`config.mk`:
```
export PLATFORM = asap7
export DESIGN_NAME = extra1_sched
export DESIGN_NICKNAME = d
export VERILOG_FILES = /design/src/rtl/extra1_pkg.sv /design/src/rtl/extra1_rr_arb.sv /design/src/rtl/extra1_sched.sv
export SDC_FILE = /design/constraint.sdc
export NUM_CORES = 1
export LEC_CHECK = 0
export ABC_AREA = 1
export BUFFER_PORTS_ARGS = -buffer_cell BUFx2_ASAP7_75t_R
export CAP_MARGIN = 0
export CORE_MARGIN = 2.5
export CORE_UTILIZATION = 30
export CORNER = TC
export CTS_CLUSTER_SIZE = 40
export DETAILED_ROUTE_END_ITERATION = 7
export GPL_TIMING_DRIVEN = 0
export PLACE_DENSITY = 0.55
export SLEW_MARGIN = 20
export SYNTH_ARGS = -nofsm -noshare
export SYNTH_HDL_FRONTEND = slang
export SYNTH_HIERARCHICAL = 1
export SYNTH_MINIMUM_KEEP_SIZE = 0
export SYNTH_SLANG_ARGS = --single-unit
```
`constraint.sdc`:
```
# times in ps, capacitances in fF
create_clock -name clk -period 286 [get_ports clk]
set_input_delay 57.2 -clock clk [delete_from_list [all_inputs] [get_ports clk]]
set_output_delay 57.2 -clock clk [all_outputs]
set_load 2 [all_outputs]
```
`src/rtl/extra1_pkg.sv`:
```
`default_nettype none
// ============================================================================
//  Module      : extra1_pkg
//  Description : Shared types and constants for the two-requester scheduler
//                that fronts the extra1 compute datapath.
//  Revision    : 1.0 - initial release
// ============================================================================
package extra1_pkg;

    // Default operand and result widths of the shared datapath
    localparam int W_IN_DEF = 32;
    localparam int W_Q_DEF  = 36;

    // Requester identifiers carried in the tag pipeline
    localparam logic REQ0 = 1'b0;
    localparam logic REQ1 = 1'b1;

    // One in-flight issue: occupancy bit plus the issuing requester
    typedef struct packed {
        logic vld;
        logic id;
    } tag_t;

    // The requester that is not 'id' (two-way round robin)
    function automatic logic other_req(input logic id);
        return (id == REQ0) ? REQ1 : REQ0;
    endfunction

endpackage
`default_nettype wire

```
`src/rtl/extra1_rr_arb.sv`:
```
`default_nettype none
// ============================================================================
//  Module      : extra1_rr_arb
//  Description : Two-way round-robin arbiter. Grants are combinational from
//                the valids and the last-granted pointer; the pointer moves
//                only when a grant is given. Requester 0 has priority after
//                reset, and no grant is given while reset is asserted.
//  Revision    : 1.0 - initial release
// ============================================================================
module extra1_rr_arb
    import extra1_pkg::*;
(
    input  logic clk,
    input  logic rst_n,
    input  logic i_valid0,
    input  logic i_valid1,
    output logic o_grant0,
    output logic o_grant1
);

    // Last requester granted; resetting to REQ1 gives REQ0 first priority
    logic r_last;
    logic w_grant0;
    logic w_grant1;

    // Lone requester wins; on contention the one not granted last wins
    always_comb begin
        w_grant0 = rst_n & i_valid0 & (~i_valid1 | (r_last == REQ1));
        w_grant1 = rst_n & i_valid1 & (~i_valid0 | (r_last == REQ0));
    end

    assign o_grant0 = w_grant0;
    assign o_grant1 = w_grant1;

    // Pointer follows the winner, and only when a transfer happens
    always_ff @(posedge clk) begin
        if (!rst_n) begin
            r_last <= REQ1;
        end else if (w_grant0 || w_grant1) begin
            r_last <= w_grant1 ? REQ1 : other_req(REQ1);
        end
    end

endmodule
`default_nettype wire

```
`src/rtl/extra1_sched.sv`:
```
`default_nettype none
// ============================================================================
//  Module      : extra1_sched
//  Description : Shares one fixed-latency datapath between two operand
//                requesters. Arbitrates round-robin, issues one operand
//                triple per cycle, tracks each issue with a requester tag
//                over LAT+1 stages and steers returning results back to
//                the issuing requester. Flags unmatched results sticky.
//  Revision    : 1.0 - initial release
// ============================================================================
module extra1_sched
    import extra1_pkg::*;
#(
    parameter int LAT  = 4,
    parameter int W_IN = W_IN_DEF,
    parameter int W_Q  = W_Q_DEF
) (
    input  logic            clk,
    input  logic            rst_n,
    // requester 0
    input  logic            req0_valid,
    output logic            req0_ready,
    input  logic [W_IN-1:0] req0_a,
    input  logic [W_IN-1:0] req0_b,
    input  logic [W_IN-1:0] req0_c,
    // requester 1
    input  logic            req1_valid,
    output logic            req1_ready,
    input  logic [W_IN-1:0] req1_a,
    input  logic [W_IN-1:0] req1_b,
    input  logic [W_IN-1:0] req1_c,
    // datapath issue side
    output logic            dp_valid,
    output logic [W_IN-1:0] dp_a,
    output logic [W_IN-1:0] dp_b,
    output logic [W_IN-1:0] dp_c,
    // datapath result side
    input  logic            dp_q_valid,
    input  logic [W_Q-1:0]  dp_q,
    // steered results and status
    output logic            res0_valid,
    output logic            res1_valid,
    output logic [W_Q-1:0]  res_q,
    output logic            busy,
    output logic            err
);

    // In-flight count spans 0..LAT+1
    localparam int c_CNT_W = $clog2(LAT + 2);

    logic               w_grant0;
    logic               w_grant1;
    logic               w_xfer;
    logic               w_win_id;
    tag_t               w_new_tag;
    tag_t               w_tail;
    logic               w_tagged_res;
    tag_t [LAT:0]       r_tag;
    logic [c_CNT_W-1:0] r_cnt;

    extra1_rr_arb u_arb (
        .clk      (clk),
        .rst_n    (rst_n),
        .i_valid0 (req0_valid),
        .i_valid1 (req1_valid),
        .o_grant0 (w_grant0),
        .o_grant1 (w_grant1)
    );

    assign req0_ready = w_grant0;
    assign req1_ready = w_grant1;

    // A grant is a transfer; at most one grant is ever high
    always_comb begin
        w_xfer        = w_grant0 | w_grant1;
        w_win_id      = w_grant1 ? REQ1 : REQ0;
        w_new_tag.vld = w_xfer;
        w_new_tag.id  = w_win_id;
        w_tail        = r_tag[LAT];
        w_tagged_res  = dp_q_valid & w_tail.vld;
    end

    // Issue register: strobe for one cycle, operands hold between issues
    always_ff @(posedge clk) begin
        if (!rst_n) begin
            dp_valid <= 1'b0;
            dp_a     <= '0;
            dp_b     <= '0;
            dp_c     <= '0;
        end else begin
            dp_valid <= w_xfer;
            if (w_xfer) begin
                dp_a <= w_grant1 ? req1_a : req0_a;
                dp_b <= w_grant1 ? req1_b : req0_b;
                dp_c <= w_grant1 ? req1_c : req0_c;
            end
        end
    end

    // Tag shift register; the tail lines up with the matching dp_q_valid
    always_ff @(posedge clk) begin
        if (!rst_n) begin
            r_tag <= '0;
        end else begin
            r_tag <= {r_tag[LAT-1:0], w_new_tag};
        end
    end

    // In-flight counter; a tail tag leaves flight whether matched or dropped
    always_ff @(posedge clk) begin
        if (!rst_n) begin
            r_cnt <= '0;
        end else begin
            case ({w_xfer, w_tail.vld})
                2'b10:   r_cnt <= r_cnt + c_CNT_W'(1);
                2'b01:   r_cnt <= r_cnt - c_CNT_W'(1);
                default: r_cnt <= r_cnt;
            endcase
        end
    end

    assign busy = (r_cnt != '0);

    // Result steering by tail tag; any tag/strobe disagreement is sticky err
    always_ff @(posedge clk) begin
        if (!rst_n) begin
            res0_valid <= 1'b0;
            res1_valid <= 1'b0;
            res_q      <= '0;
            err        <= 1'b0;
        end else begin
            res0_valid <= 1'b0;
            res1_valid <= 1'b0;
            if (w_tagged_res) begin
                res_q      <= dp_q;
                res0_valid <= (w_tail.id == REQ0);
                res1_valid <= (w_tail.id == REQ1);
            end else if (dp_q_valid || w_tail.vld) begin
                err <= 1'b1;
            end
        end
    end

endmodule
`default_nettype wire
```
=== Word-level counts from Yosys, hierarchy flattened ===
Cells that the tools add are included.

* Bitwise logic cells: 13
* Eq/ne operators: 2
* Add/sub/neg operators: 2
* Muxes and demuxes: 5
* Reductions and logical operators: 6

{| class="wikitable"
|+ Operators with widths
! operator !! number
|-
| $mux 32 || 3
|-
| $pmux 3 s2 || 1
|-
| $and 1x1->1 || 5
|-
| $not 1->1 || 5
|-
| $reduce_and 2->1 || 2
|-
| $add 3x1->3 const B || 1
|-
| $or 1x1->1 || 3
|-
| $reduce_bool 3->1 || 1
|-
| $sub 3x1->3 const B || 1
|-
| $eq 2x1->1 const B || 1
|-
| $eq 2x2->1 const B || 1
|-
| $logic_or 1x1->1 || 2
|-
| $reduce_bool 2->1 || 1
|-
| $mux 1 || 1
|}

* Logic and storage cells: 47
* Register bits after elaboration: 149
* Output and inout bits: 139
* Input bits: 233

=== Logic depth before layout (Yosys ltp) ===
Gate-level depths: netlist of the first run.

* Depth in word-level cells: 6
* Depth in mapped cells: 9
* Mapped depth without buffers: 8

=== Hierarchy ===
The synthesis of the first run kept the hierarchy.

{| class="wikitable"
|+ By module, submodules not included
! module !! cells each !! seq. area each (um^2) !! instances !! area each (um^2)
|-
| extra1_sched || 746 || 43.157 || 1 || 96.243
|-
| extra1_rr_arb || 10 || 0.292 || 1 || 1.268
|}

=== Least setup slack after synthesis of the first run ===
OpenSTA, ideal clock, no wires.

* Path kind: register to register
* Start: register u_arb.r_last
* End: register dp_b[11]
* Arrival: 257.1 ps
* Setup time: 18.0 ps
* Buffers on the path: 2
* Stages on the path, launching flop included: 7
* Period minus slack after synthesis: 275.0 ps
* Slack: 11.0 ps
* Data required time: 268.0 ps
* Cell sequence: DFFHQNx1 -> AOI211x1 -> NOR2x2 -> BUFx3 -> BUFx2 -> AND2x2 -> OA21x2

* Elaborated cells between the ends (all ways): 7
* Those cells by class: mux: 1; bitwise: 6

{| class="wikitable"
|+ RTL lines
! item !! line !! text
|-
| start, declared || extra1_rr_arb.sv:22 || <nowiki>logic r_last;</nowiki>
|-
| start signal, assigned || extra1_rr_arb.sv:40 || <nowiki>r_last <= w_grant1 ? REQ1 : other_req(REQ1);</nowiki>
|-
| $or 1x1->1 || extra1_rr_arb.sv:28 || <nowiki>w_grant0 = rst_n & i_valid0 & (~i_valid1 | (r_last == REQ1));</nowiki>
|-
| $and 1x1->1 || extra1_rr_arb.sv:28 ||
|-
| via req0_ready || extra1_sched.sv:22 || <nowiki>output logic req0_ready,</nowiki>
|-
| $or 1x1->1 || extra1_sched.sv:75 || <nowiki>w_xfer = w_grant0 | w_grant1;</nowiki>
|-
| end signal, assigned || extra1_sched.sv:94 || <nowiki>dp_b <= w_grant1 ? req1_b : req0_b;</nowiki>
|-
| end, declared || extra1_sched.sv:35 || <nowiki>output logic [W_IN-1:0] dp_b,</nowiki>
|}

The timed path passes the listed nets, and every way through them passes these cells.
A chain may end at the register's enable or synchronous reset.

=== Final worst setup path of the first run ===
* Start: register u_arb.r_last
* End: register dp_b[25]

* Cells in the longest elaborated chain, start to end: 4
* Elaborated cells between the ends (all ways): 7
* Those cells by class: mux: 1; bitwise: 6

{| class="wikitable"
|+ Ends and longest elaborated chain
! item !! line !! text
|-
| $not 1->1 || extra1_rr_arb.sv:29 || <nowiki>w_grant1 = rst_n & i_valid1 & (~i_valid0 | (r_last == REQ0));</nowiki>
|-
| $or 1x1->1 || extra1_rr_arb.sv:29 ||
|-
| $and 1x1->1 || extra1_rr_arb.sv:29 ||
|-
| $mux 32 or $or 1x1->1 (tied branches) || extra1_sched.sv:94, extra1_sched.sv:75 ||
|}

Parallel ways exist; a longest one is shown, timed or not.

==> flow_summary.json, run 1 <==
{
  "min_path_type": "input pin to register",
  "fin_ws_ps": 13.63,
  "clk_latency_ps": 84,
  "fin_nets": 1387,
  "fin_hold_ws_ps": 9.250,
  "ant_nets": 0,
  "dp_cells": 1259,
  "rsz0062_at_grt": "no",
  "htreeDepth": 4,
  "num-fill-cells": 1764,
  "routed_wl_mm": 3.539,
  "outcome": "finished, final reports clean",
  "portBuffers": 371,
  "irDropWorstVdd_uv": 4143,
  "hpwl_mm": 2.911,
  "post-place-ws_ps": -36.99,
  "routed_via_density": 6.194,
  "antennaDiodeCount": 0,
  "min_delay_path_depth": 3,
  "grt_pass1_wl_mm": 4.944,
  "r2r_setup_slack_ps": 14,
  "drc_errors": 0,
  "crit_fanout": 10,
  "worst_hold_startpoint": "req0_b[27]",
  "worst-endpoint-arrival_ps": 344,
  "grt_max_degree": 17,
  "fp.dieH_um": 23.03,
  "clk_pin_slew_ps": 17,
  "finalCritPeriodShare_pct": 95.24,
  "multi_input_area_um2": 42.60,
  "final_common_cell": "BUFx2",
  "synth.net_count": 989,
  "finalSetupViolations": 0,
  "die_area_um2": 530.3,
  "crit_path_end_kind": "register",
  "grt.total_usage_pct": 7.789,
  "synth.distinct_cells": 24,
  "synthCells": 756,
  "final_util_pct": 42.17,
  "drt-initial-drc-count": 150,
  "critPathLaunchType": "register",
  "clock_sinks": 149,
  "final_cell_mix": "BUFx2 (415), OA21x2 (169), DFFHQNx1 (149), INVx1 (140), AO22x1 (96)",
  "first_pass_iters": 4,
  "cts_buffer_depth": 2,
  "reg2regPathDepth": 9,
  "routedWlPerCell_um": 2.731,
  "grt_pass1_vias": 7739,
  "syn_to_final_growth_pct": 38.58,
  "cap_violations": 0,
  "fmax_mhz": 3671,
  "r2r-start": "u_arb/r_last",
  "final_cells": 1296,
  "worstPathRequired_ps": 357,
  "finalPower_uw": 1613,
  "vias": 8027,
  "ys_seq_elements": 149,
  "slew_headroom_pct": 80.56,
  "timing.rr.end": "dp_b[25]",
  "whs_endpoint": "dp_b[27]",
  "yosysSeqAreaShare_pct": 44.56,
  "critPathKind": "register to register",
  "io_pins": 372,
  "fin_crit_ps": 272.4,
  "max_slew.worst_pin.slew_ps": 62.22,
  "finClkSkew_ps": 4.536,
  "fp.coreArea_um2": 320.4,
  "syn_area_um2": 97.51,
  "finalMaxSlewViolations": 0,
  "numCtsBuffers": 17,
  "finalHoldViolCount": 0,
  "placementRows": 66,
  "syn_area_per_cell_um2": 0.1290,
  "drive_above_1_share_pct": 61.17,
  "regArea_um2": 43.45,
  "ys.warnings.count": 33,
  "ctsRootBufferMaster": "BUFx4",
  "grt-ovfl-total": 0,
  "power_density_nw_per_um2": 11940,
  "cts_tree": "built",
  "leakagePower_uw": 0.1317,
  "die_w_um": 23.03,
  "routabilityCongestion": 0.5476,
  "start_util_pct": 30.43
}
[final cells by class]
| type | instances | share of cell area (%) |
|---|---|---|
| multi-input cells | 401 | 31.53 |
| inverters | 149 | 4.953 |
| plain buffers | 57 | 3.561 |
| clock buffers | 26 | 4.176 |
| flip-flops and latches | 149 | 32.15 |
| repair buffers | 379 | 20.60 |
| well taps | 132 | 2.849 |
| clock inverters | 3 | 0.1834 |
[through the flow]
stage / instance area, um2 / setup TNS (ps)
floorplan: 97.51 / 0
global placement: 128.4 / -2153
detailed placement: 128.4 / -2256
CTS: 134.9 / 0
global route: 135.1 / 0
finish: 135.1 / 0
[Yosys cell counts, drive strengths merged]
cell | count | area, um2
AND2 | 61 | 5.336
AND3 | 40 | 3.499
AO22 | 96 | 12.60
AOI21 | 4 | 0.4666
AOI211 | 1 | 0.1750
BUF | 57 | 4.768
DFFHQN | 149 | 43.45
INV | 149 | 6.692
NAND2 | 9 | 0.9623
NOR2 | 14 | 1.400
NOR3 | 1 | 0.1604
OA21 | 169 | 17.25
OAI21 | 3 | 0.3499
OR3 | 1 | 0.08748
XNOR2 | 1 | 0.1604
XOR2 | 1 | 0.1604
[power by group]
part	leakage, uW	total [uW]	switching (uW)	internal [uW]
Sequential	0.0331	671	9.38	661
Clock	0.00882	659	240	418
Combinational	0.0898	284	129	155
[logic make-up after synthesis]
kind of cell    Yosys count  share of synthesized area [%]
compound gates          273                          31.62
xor+xnor                  2                         0.3289
buf+inv                 206                          11.75
flops                   149                          44.56
simple gates            126                          11.74
[state kept, by name, summed over array words and instances (netlist names)]
signal        cells
dp_a             32
dp_b             32
dp_c             32
err               1
r_cnt             3
r_tag            10
res0_valid        1
res1_valid        1
res_q            36
u_arb/r_last      1
[repair_timing]
item | 4_1_cts | 5_1_grt
pin swaps | 2 | 1
setup buffers | 4 | 2
endpoints found under the hold margin | 1 | 0
setup endpoints to repair | 51 | 22
hold buffers | 2 | 0
gates resized for setup | 0 | 3
[how the worst max path moves through the flow]
| stage | startpoint | endpoint | slack [ps] |
|---|---|---|---|
| floorplan | u_arb/r_last | dp_b[11] | 11 |
| global placement | rst_n | dp_b[17] | -36 |
| detailed placement | rst_n | dp_b[18] | -37 |
| CTS | u_arb/r_last | dp_b[18] | 2 |
| global route | r_cnt[0] | busy | 2 |
| finish | u_arb/r_last | dp_b[25] | 14 |
[metal layers]
| layer | vias up | wire [um] | track usage (%) |
|---|---|---|---|
| M7 | - | 0 | 0 |
| M6 | 0 | 0 | 0 |
| M5 | 2 | 372 | 4.955 |
| M4 | 228 | 572 | 6.660 |
| M3 | 549 | 1294 | 12.34 |
| M2 | 3970 | 1300 | 15.16 |
| M1 | 3278 | - | - |
[critical path, stage by stage (launching register included)]
cell      delay [ps]
DFFHQNx1          62
INVx2             19
AOI21x1           15
BUFx6f            22
BUFx12f           21
NOR2x2            19
BUFx6f            27
BUFx6f            22
AO22x1            24
OA21x2            22
Note: power is estimated with default switching activity, not from simulation.
==> run 2: changes to the inputs <==
clock period = 340 ps   (was 286 ps; I/O delays follow)
==> run 2 against run 1 <==
  * Critical path depth down 7
  * Setup slack improved by 3.0 ps
  * Global-route usage is essentially flat
  * Clock-buffer cell count unchanged
  * Clock power fell by 16%
  * Sequential share of layout area rose by 0.20 points
  * Non-clock buffer count is 8 lower
  * Critical path type is now register to primary output
  * Critical endpoint is now req0_ready
  * Via count decreased by 0.30%
  * Core utilization decreased by 0.26 points
  * Hold slack improved by 3.0 ps
  * Register-to-register slack improved by 25 ps
  * Final area is 0.61% lower
==> flow_summary.json, run 2 (synthesized netlist as in run 1, its figures left out) <==
{
  "hpwl_mm": 2.911,
  "dp_cells": 1259,
  "routabilityCongestion": 0.5476,
  "final_common_cell": "BUFx2",
  "cp.depth": 2,
  "die_w_um": 23.03,
  "final_cell_mix": "BUFx2 (416), OA21x2 (169), DFFHQNx1 (149), INVx1 (140), AO22x1 (96)",
  "critPathSlowestCell": "DFFHQNx1",
  "worstPathRequired_ps": 272,
  "finalHoldViolCount": 0,
  "finalPower_uw": 1353,
  "leakagePower_uw": 0.1304,
  "antennaDiodeCount": 0,
  "drt-initial-drc-count": 140,
  "crit_path_end_kind": "primary output",
  "fin_nets": 1379,
  "clk_latency_ps": 84,
  "crit_fanout": 6,
  "syn_to_final_growth_pct": 37.72,
  "cts_hold_buf": 0,
  "irDropWorstVdd_uv": 3486,
  "ctsRootBufferMaster": "BUFx4",
  "cap_violations": 0,
  "crit_end": "req0_ready",
  "routedWlPerCell_um": 2.744,
  "timing.rr.end": "dp_b[11]",
  "slowest_delay_ps": 65,
  "max_slew.worst_pin.slew_ps": 104.6,
  "routed_via_density": 6.214,
  "min_path_type": "input pin to register",
  "num-fill-cells": 1759,
  "ant_nets": 0,
  "grt_pass1_wl_mm": 4.936,
  "io_pins": 372,
  "outcome": "finished, final reports clean",
  "fp.dieH_um": 23.03,
  "setup_tns_ps": 0,
  "grt-ovfl-total": 0,
  "grt_max_degree": 17,
  "cts_resized": 0,
  "vias": 8003,
  "placementRows": 66,
  "path_cells": "AOI211x1 -> BUFx2",
  "portBuffers": 371,
  "final_cells": 1288,
  "largest_reg_flops": 36,
  "finalMaxSlewViolations": 0,
  "die_area_um2": 530.3,
  "cts_tree": "built",
  "fin_crit_ps": 323.3,
  "r2r-start": "u_arb/r_last",
  "power_density_nw_per_um2": 10080,
  "worst-endpoint-arrival_ps": 255,
  "critPathLaunchType": "register",
  "finClkSkew_ps": 4.506,
  "fmax_mhz": 3093,
  "clock_sinks": 149,
  "start_util_pct": 30.43,
  "grt_pass1_vias": 7704,
  "path_buf_inv": 1,
  "multi_input_area_um2": 42.60,
  "first_pass_iters": 4,
  "cts_buffer_depth": 2,
  "clk_pin_slew_ps": 15,
  "regArea_um2": 43.45,
  "critPathKind": "register to primary output",
  "r2r_setup_slack_ps": 38,
  "drc_errors": 0,
  "crit_start": "u_arb/r_last",
  "reg2regPathDepth": 6,
  "finalSetupViolations": 0,
  "drive_above_1_share_pct": 60.90,
  "regMostFlops": "res_q",
  "numCtsBuffers": 17,
  "grt.total_usage_pct": 7.780,
  "rsz0062_at_grt": "no",
  "slew_headroom_pct": 67.32,
  "htreeDepth": 4,
  "finalCritPeriodShare_pct": 95.10,
  "fin_hold_ws_ps": 12.25,
  "postCtsSetupBuffers": 0,
  "routed_wl_mm": 3.534,
  "fp.coreArea_um2": 320.4,
  "crit_family": "flip-flops"
}
==> run 2: cell count changes in the layout (fill, tap and decap cells not counted) <==
cell and change:
BUFx3 -7, BUFx2 +1, BUFx6f -2
==> run 2: final cells by class <==
type | instances | area share (%)
flip-flops and latches | 149 | 32.35
multi-input cells | 401 | 31.72
repair buffers | 371 | 20.14
inverters | 149 | 4.983
clock buffers | 26 | 4.202
plain buffers | 57 | 3.550
well taps | 132 | 2.866
clock inverters | 3 | 0.1846
==> run 2: stage by stage <==
step | setup WS, ps | cell area [um2] | utilization (%)
finish | 16.67 | 134.3 | 41.91
global placement | 7.527 | 128.4 | 40.07
CTS | 9.162 | 134.3 | 41.91
detailed placement | 6.210 | 128.4 | 40.07
floorplan | 64.95 | 97.51 | -
global route | 1.520 | 134.3 | 41.91
==> run 2: where the power goes <==
group	switching [uW]	total [uW]	internal, uW
Sequential	7.99	564	556
Combinational	108	235	127
Clock	202	554	352
Total	318	1350	1040
==> run 2: metal layers <==
| metal | vias up | wire (um) | track usage [%] |
|---|---|---|---|
| M1 | 3262 | - | - |
| M5 | 2 | 376 | 5.000 |
| M4 | 228 | 568 | 6.660 |
| M2 | 3964 | 1302 | 15.16 |
| M7 | - | 0 | 0 |
| M6 | 0 | 0 | 0 |
| M3 | 547 | 1286 | 12.27 |
==> run 2: worst min path at each step <==
stage | startpoint | endpoint | cells after the start
finish | req1_valid | u_arb/r_last | 3
global placement | r_tag[4] | r_tag[6] | 1
global route | req1_valid | u_arb/r_last | 3
floorplan | r_tag[0] | r_tag[2] | 1
CTS | req1_valid | u_arb/r_last | 3
detailed placement | r_tag[0] | r_tag[2] | 1
==> run 2: worst min-delay path, stage by stage <==
cell and delay, ps:
BUFx2 19, AOI21x1 14, NAND2x2 7
==> run 3: changes to the inputs <==
CORE_MARGIN = 1   (was 2.5)
==> run 3 against run 2 <==
  * Hold slack worse by 0.61 ps
  * Sequential power hardly changed
  * Sequential cell count stayed put
  * Critical endpoint unchanged
  * Largest cell class unchanged
  * Largest power group is now the clock network
==> flow_summary.json, run 3 (synthesized netlist as in run 1, its figures left out) <==
{
  "outcome": "finished, final reports clean",
  "cts_hold_buf": 0,
  "htreeDepth": 4,
  "start_util_pct": 30.43,
  "clk_pin_slew_ps": 15,
  "clk_latency_ps": 84,
  "wl_m2_mm": 1.162,
  "grt.total_usage_pct": 8.819,
  "slew_headroom_pct": 66.34,
  "fin_nets": 1379,
  "clock_sinks": 149,
  "wl_m3_mm": 1.099,
  "final_common_cell": "BUFx2",
  "placementRows": 66,
  "critPathLaunchType": "register",
  "finalSetupViolations": 0,
  "fp.coreArea_um2": 320.4,
  "antennaDiodeCount": 0,
  "finalCritPeriodShare_pct": 95.27,
  "fin_crit_ps": 323.9,
  "fmax_mhz": 3087,
  "worst-endpoint-arrival_ps": 256,
  "syn_to_final_growth_pct": 38.17,
  "largest_reg_flops": 36,
  "grt_pass1_wl_mm": 4.355,
  "hpwl_mm": 2.346,
  "dpl_cell_area_um2": 128.4,
  "fin_hold_ws_ps": 11.64,
  "setup_tns_ps": 0,
  "crit_path_end_kind": "primary output",
  "io_pins": 372,
  "routed_wl_mm": 2.947,
  "ant_nets": 0,
  "postCtsSetupBuffers": 0,
  "fp.dieH_um": 20.03,
  "design_area_um2": 134.7,
  "max_slew.worst_pin.slew_ps": 107.7,
  "final_cell_mix": "BUFx2 (415), OA21x2 (169), DFFHQNx1 (149), INVx1 (140), AO22x1 (96)",
  "numCtsBuffers": 17,
  "routedWlPerCell_um": 2.283,
  "worstPathRequired_ps": 272,
  "finClkSkew_ps": 4.523,
  "crit_fanout": 6,
  "ctsRootBufferMaster": "BUFx4",
  "num-fill-cells": 1681,
  "grt-ovfl-total": 0,
  "min_path_type": "input pin to register",
  "irDropWorstVdd_uv": 3396,
  "cts_buffer_depth": 2,
  "cts_tree": "built",
  "cts_resized": 0,
  "power_density_nw_per_um2": 10250,
  "portBuffers": 371,
  "routed_via_density": 6.174,
  "drive_above_1_share_pct": 61.00,
  "critPathKind": "register to primary output",
  "finalPower_uw": 1382,
  "leakagePower_uw": 0.1309,
  "grt_pass1_vias": 7669,
  "finalMaxSlewViolations": 0,
  "regMostFlops": "res_q",
  "die_w_um": 20.03,
  "finalHoldViolCount": 0,
  "cap_violations": 0,
  "first_pass_iters": 4,
  "vias": 7971,
  "drt-initial-drc-count": 108,
  "grt_max_degree": 17,
  "rsz0062_at_grt": "no",
  "drc_errors": 0,
  "routabilityCongestion": 0.5669,
  "die_area_um2": 401.1,
  "wl_m4_um": 403
}
## run 3: report_power, final
part           switching [uW]  internal (uW)
Clock                     216            368
Sequential               7.93            556
Combinational             106            127
Total                     330           1050
## run 3: final timing paths
path / start / to / depth (start not counted) / slack, ps
min: req1_valid / u_arb/r_last / 3 / 12
max: u_arb/r_last / req0_ready / 2 / 16
max reg2reg: u_arb/r_last / dp_b[24] / 6 / 34
min reg2reg: r_tag[2] / r_tag[4] / 1 / 46
## run 3: stage by stage
stage	instances	setup WS, ps	utilization (%)
6_report	1291	16.09	42.05
5_1_grt	1291	2.674	42.05
4_1_cts	1291	8.832	42.05
3_5_place_dp	1259	-0.3195	40.07
3_3_place_gp	1259	0.1095	40.07
2_1_floorplan	756	64.95	-
## run 3: layout make-up
type                    instances  area [um2]  area share, %
flip-flops and latches        149       43.45          32.25
multi-input cells             401       42.60          31.62
repair buffers                371       27.05          20.07
inverters                     149       6.692          4.967
clock buffers                  26       5.832          4.329
plain buffers                  57       4.768          3.539
well taps                     132       3.849          2.857
clock inverters                 6      0.4957         0.3679
## run 3: worst max-delay path, stage by stage, from the launching register on
cell and delay [ps]:
DFFHQNx1 65, AOI211x1 61, BUFx2 45
## run 3: per-layer routing
layer	up-vias	share of wire (%)	GRT usage, %
M7	-	0	0
M4	222	14	6.495
M5	2	9.5	5.407
M2	3933	39	18.54
M3	549	37	13.86
M1	3265	-	-
M6	0	0	0
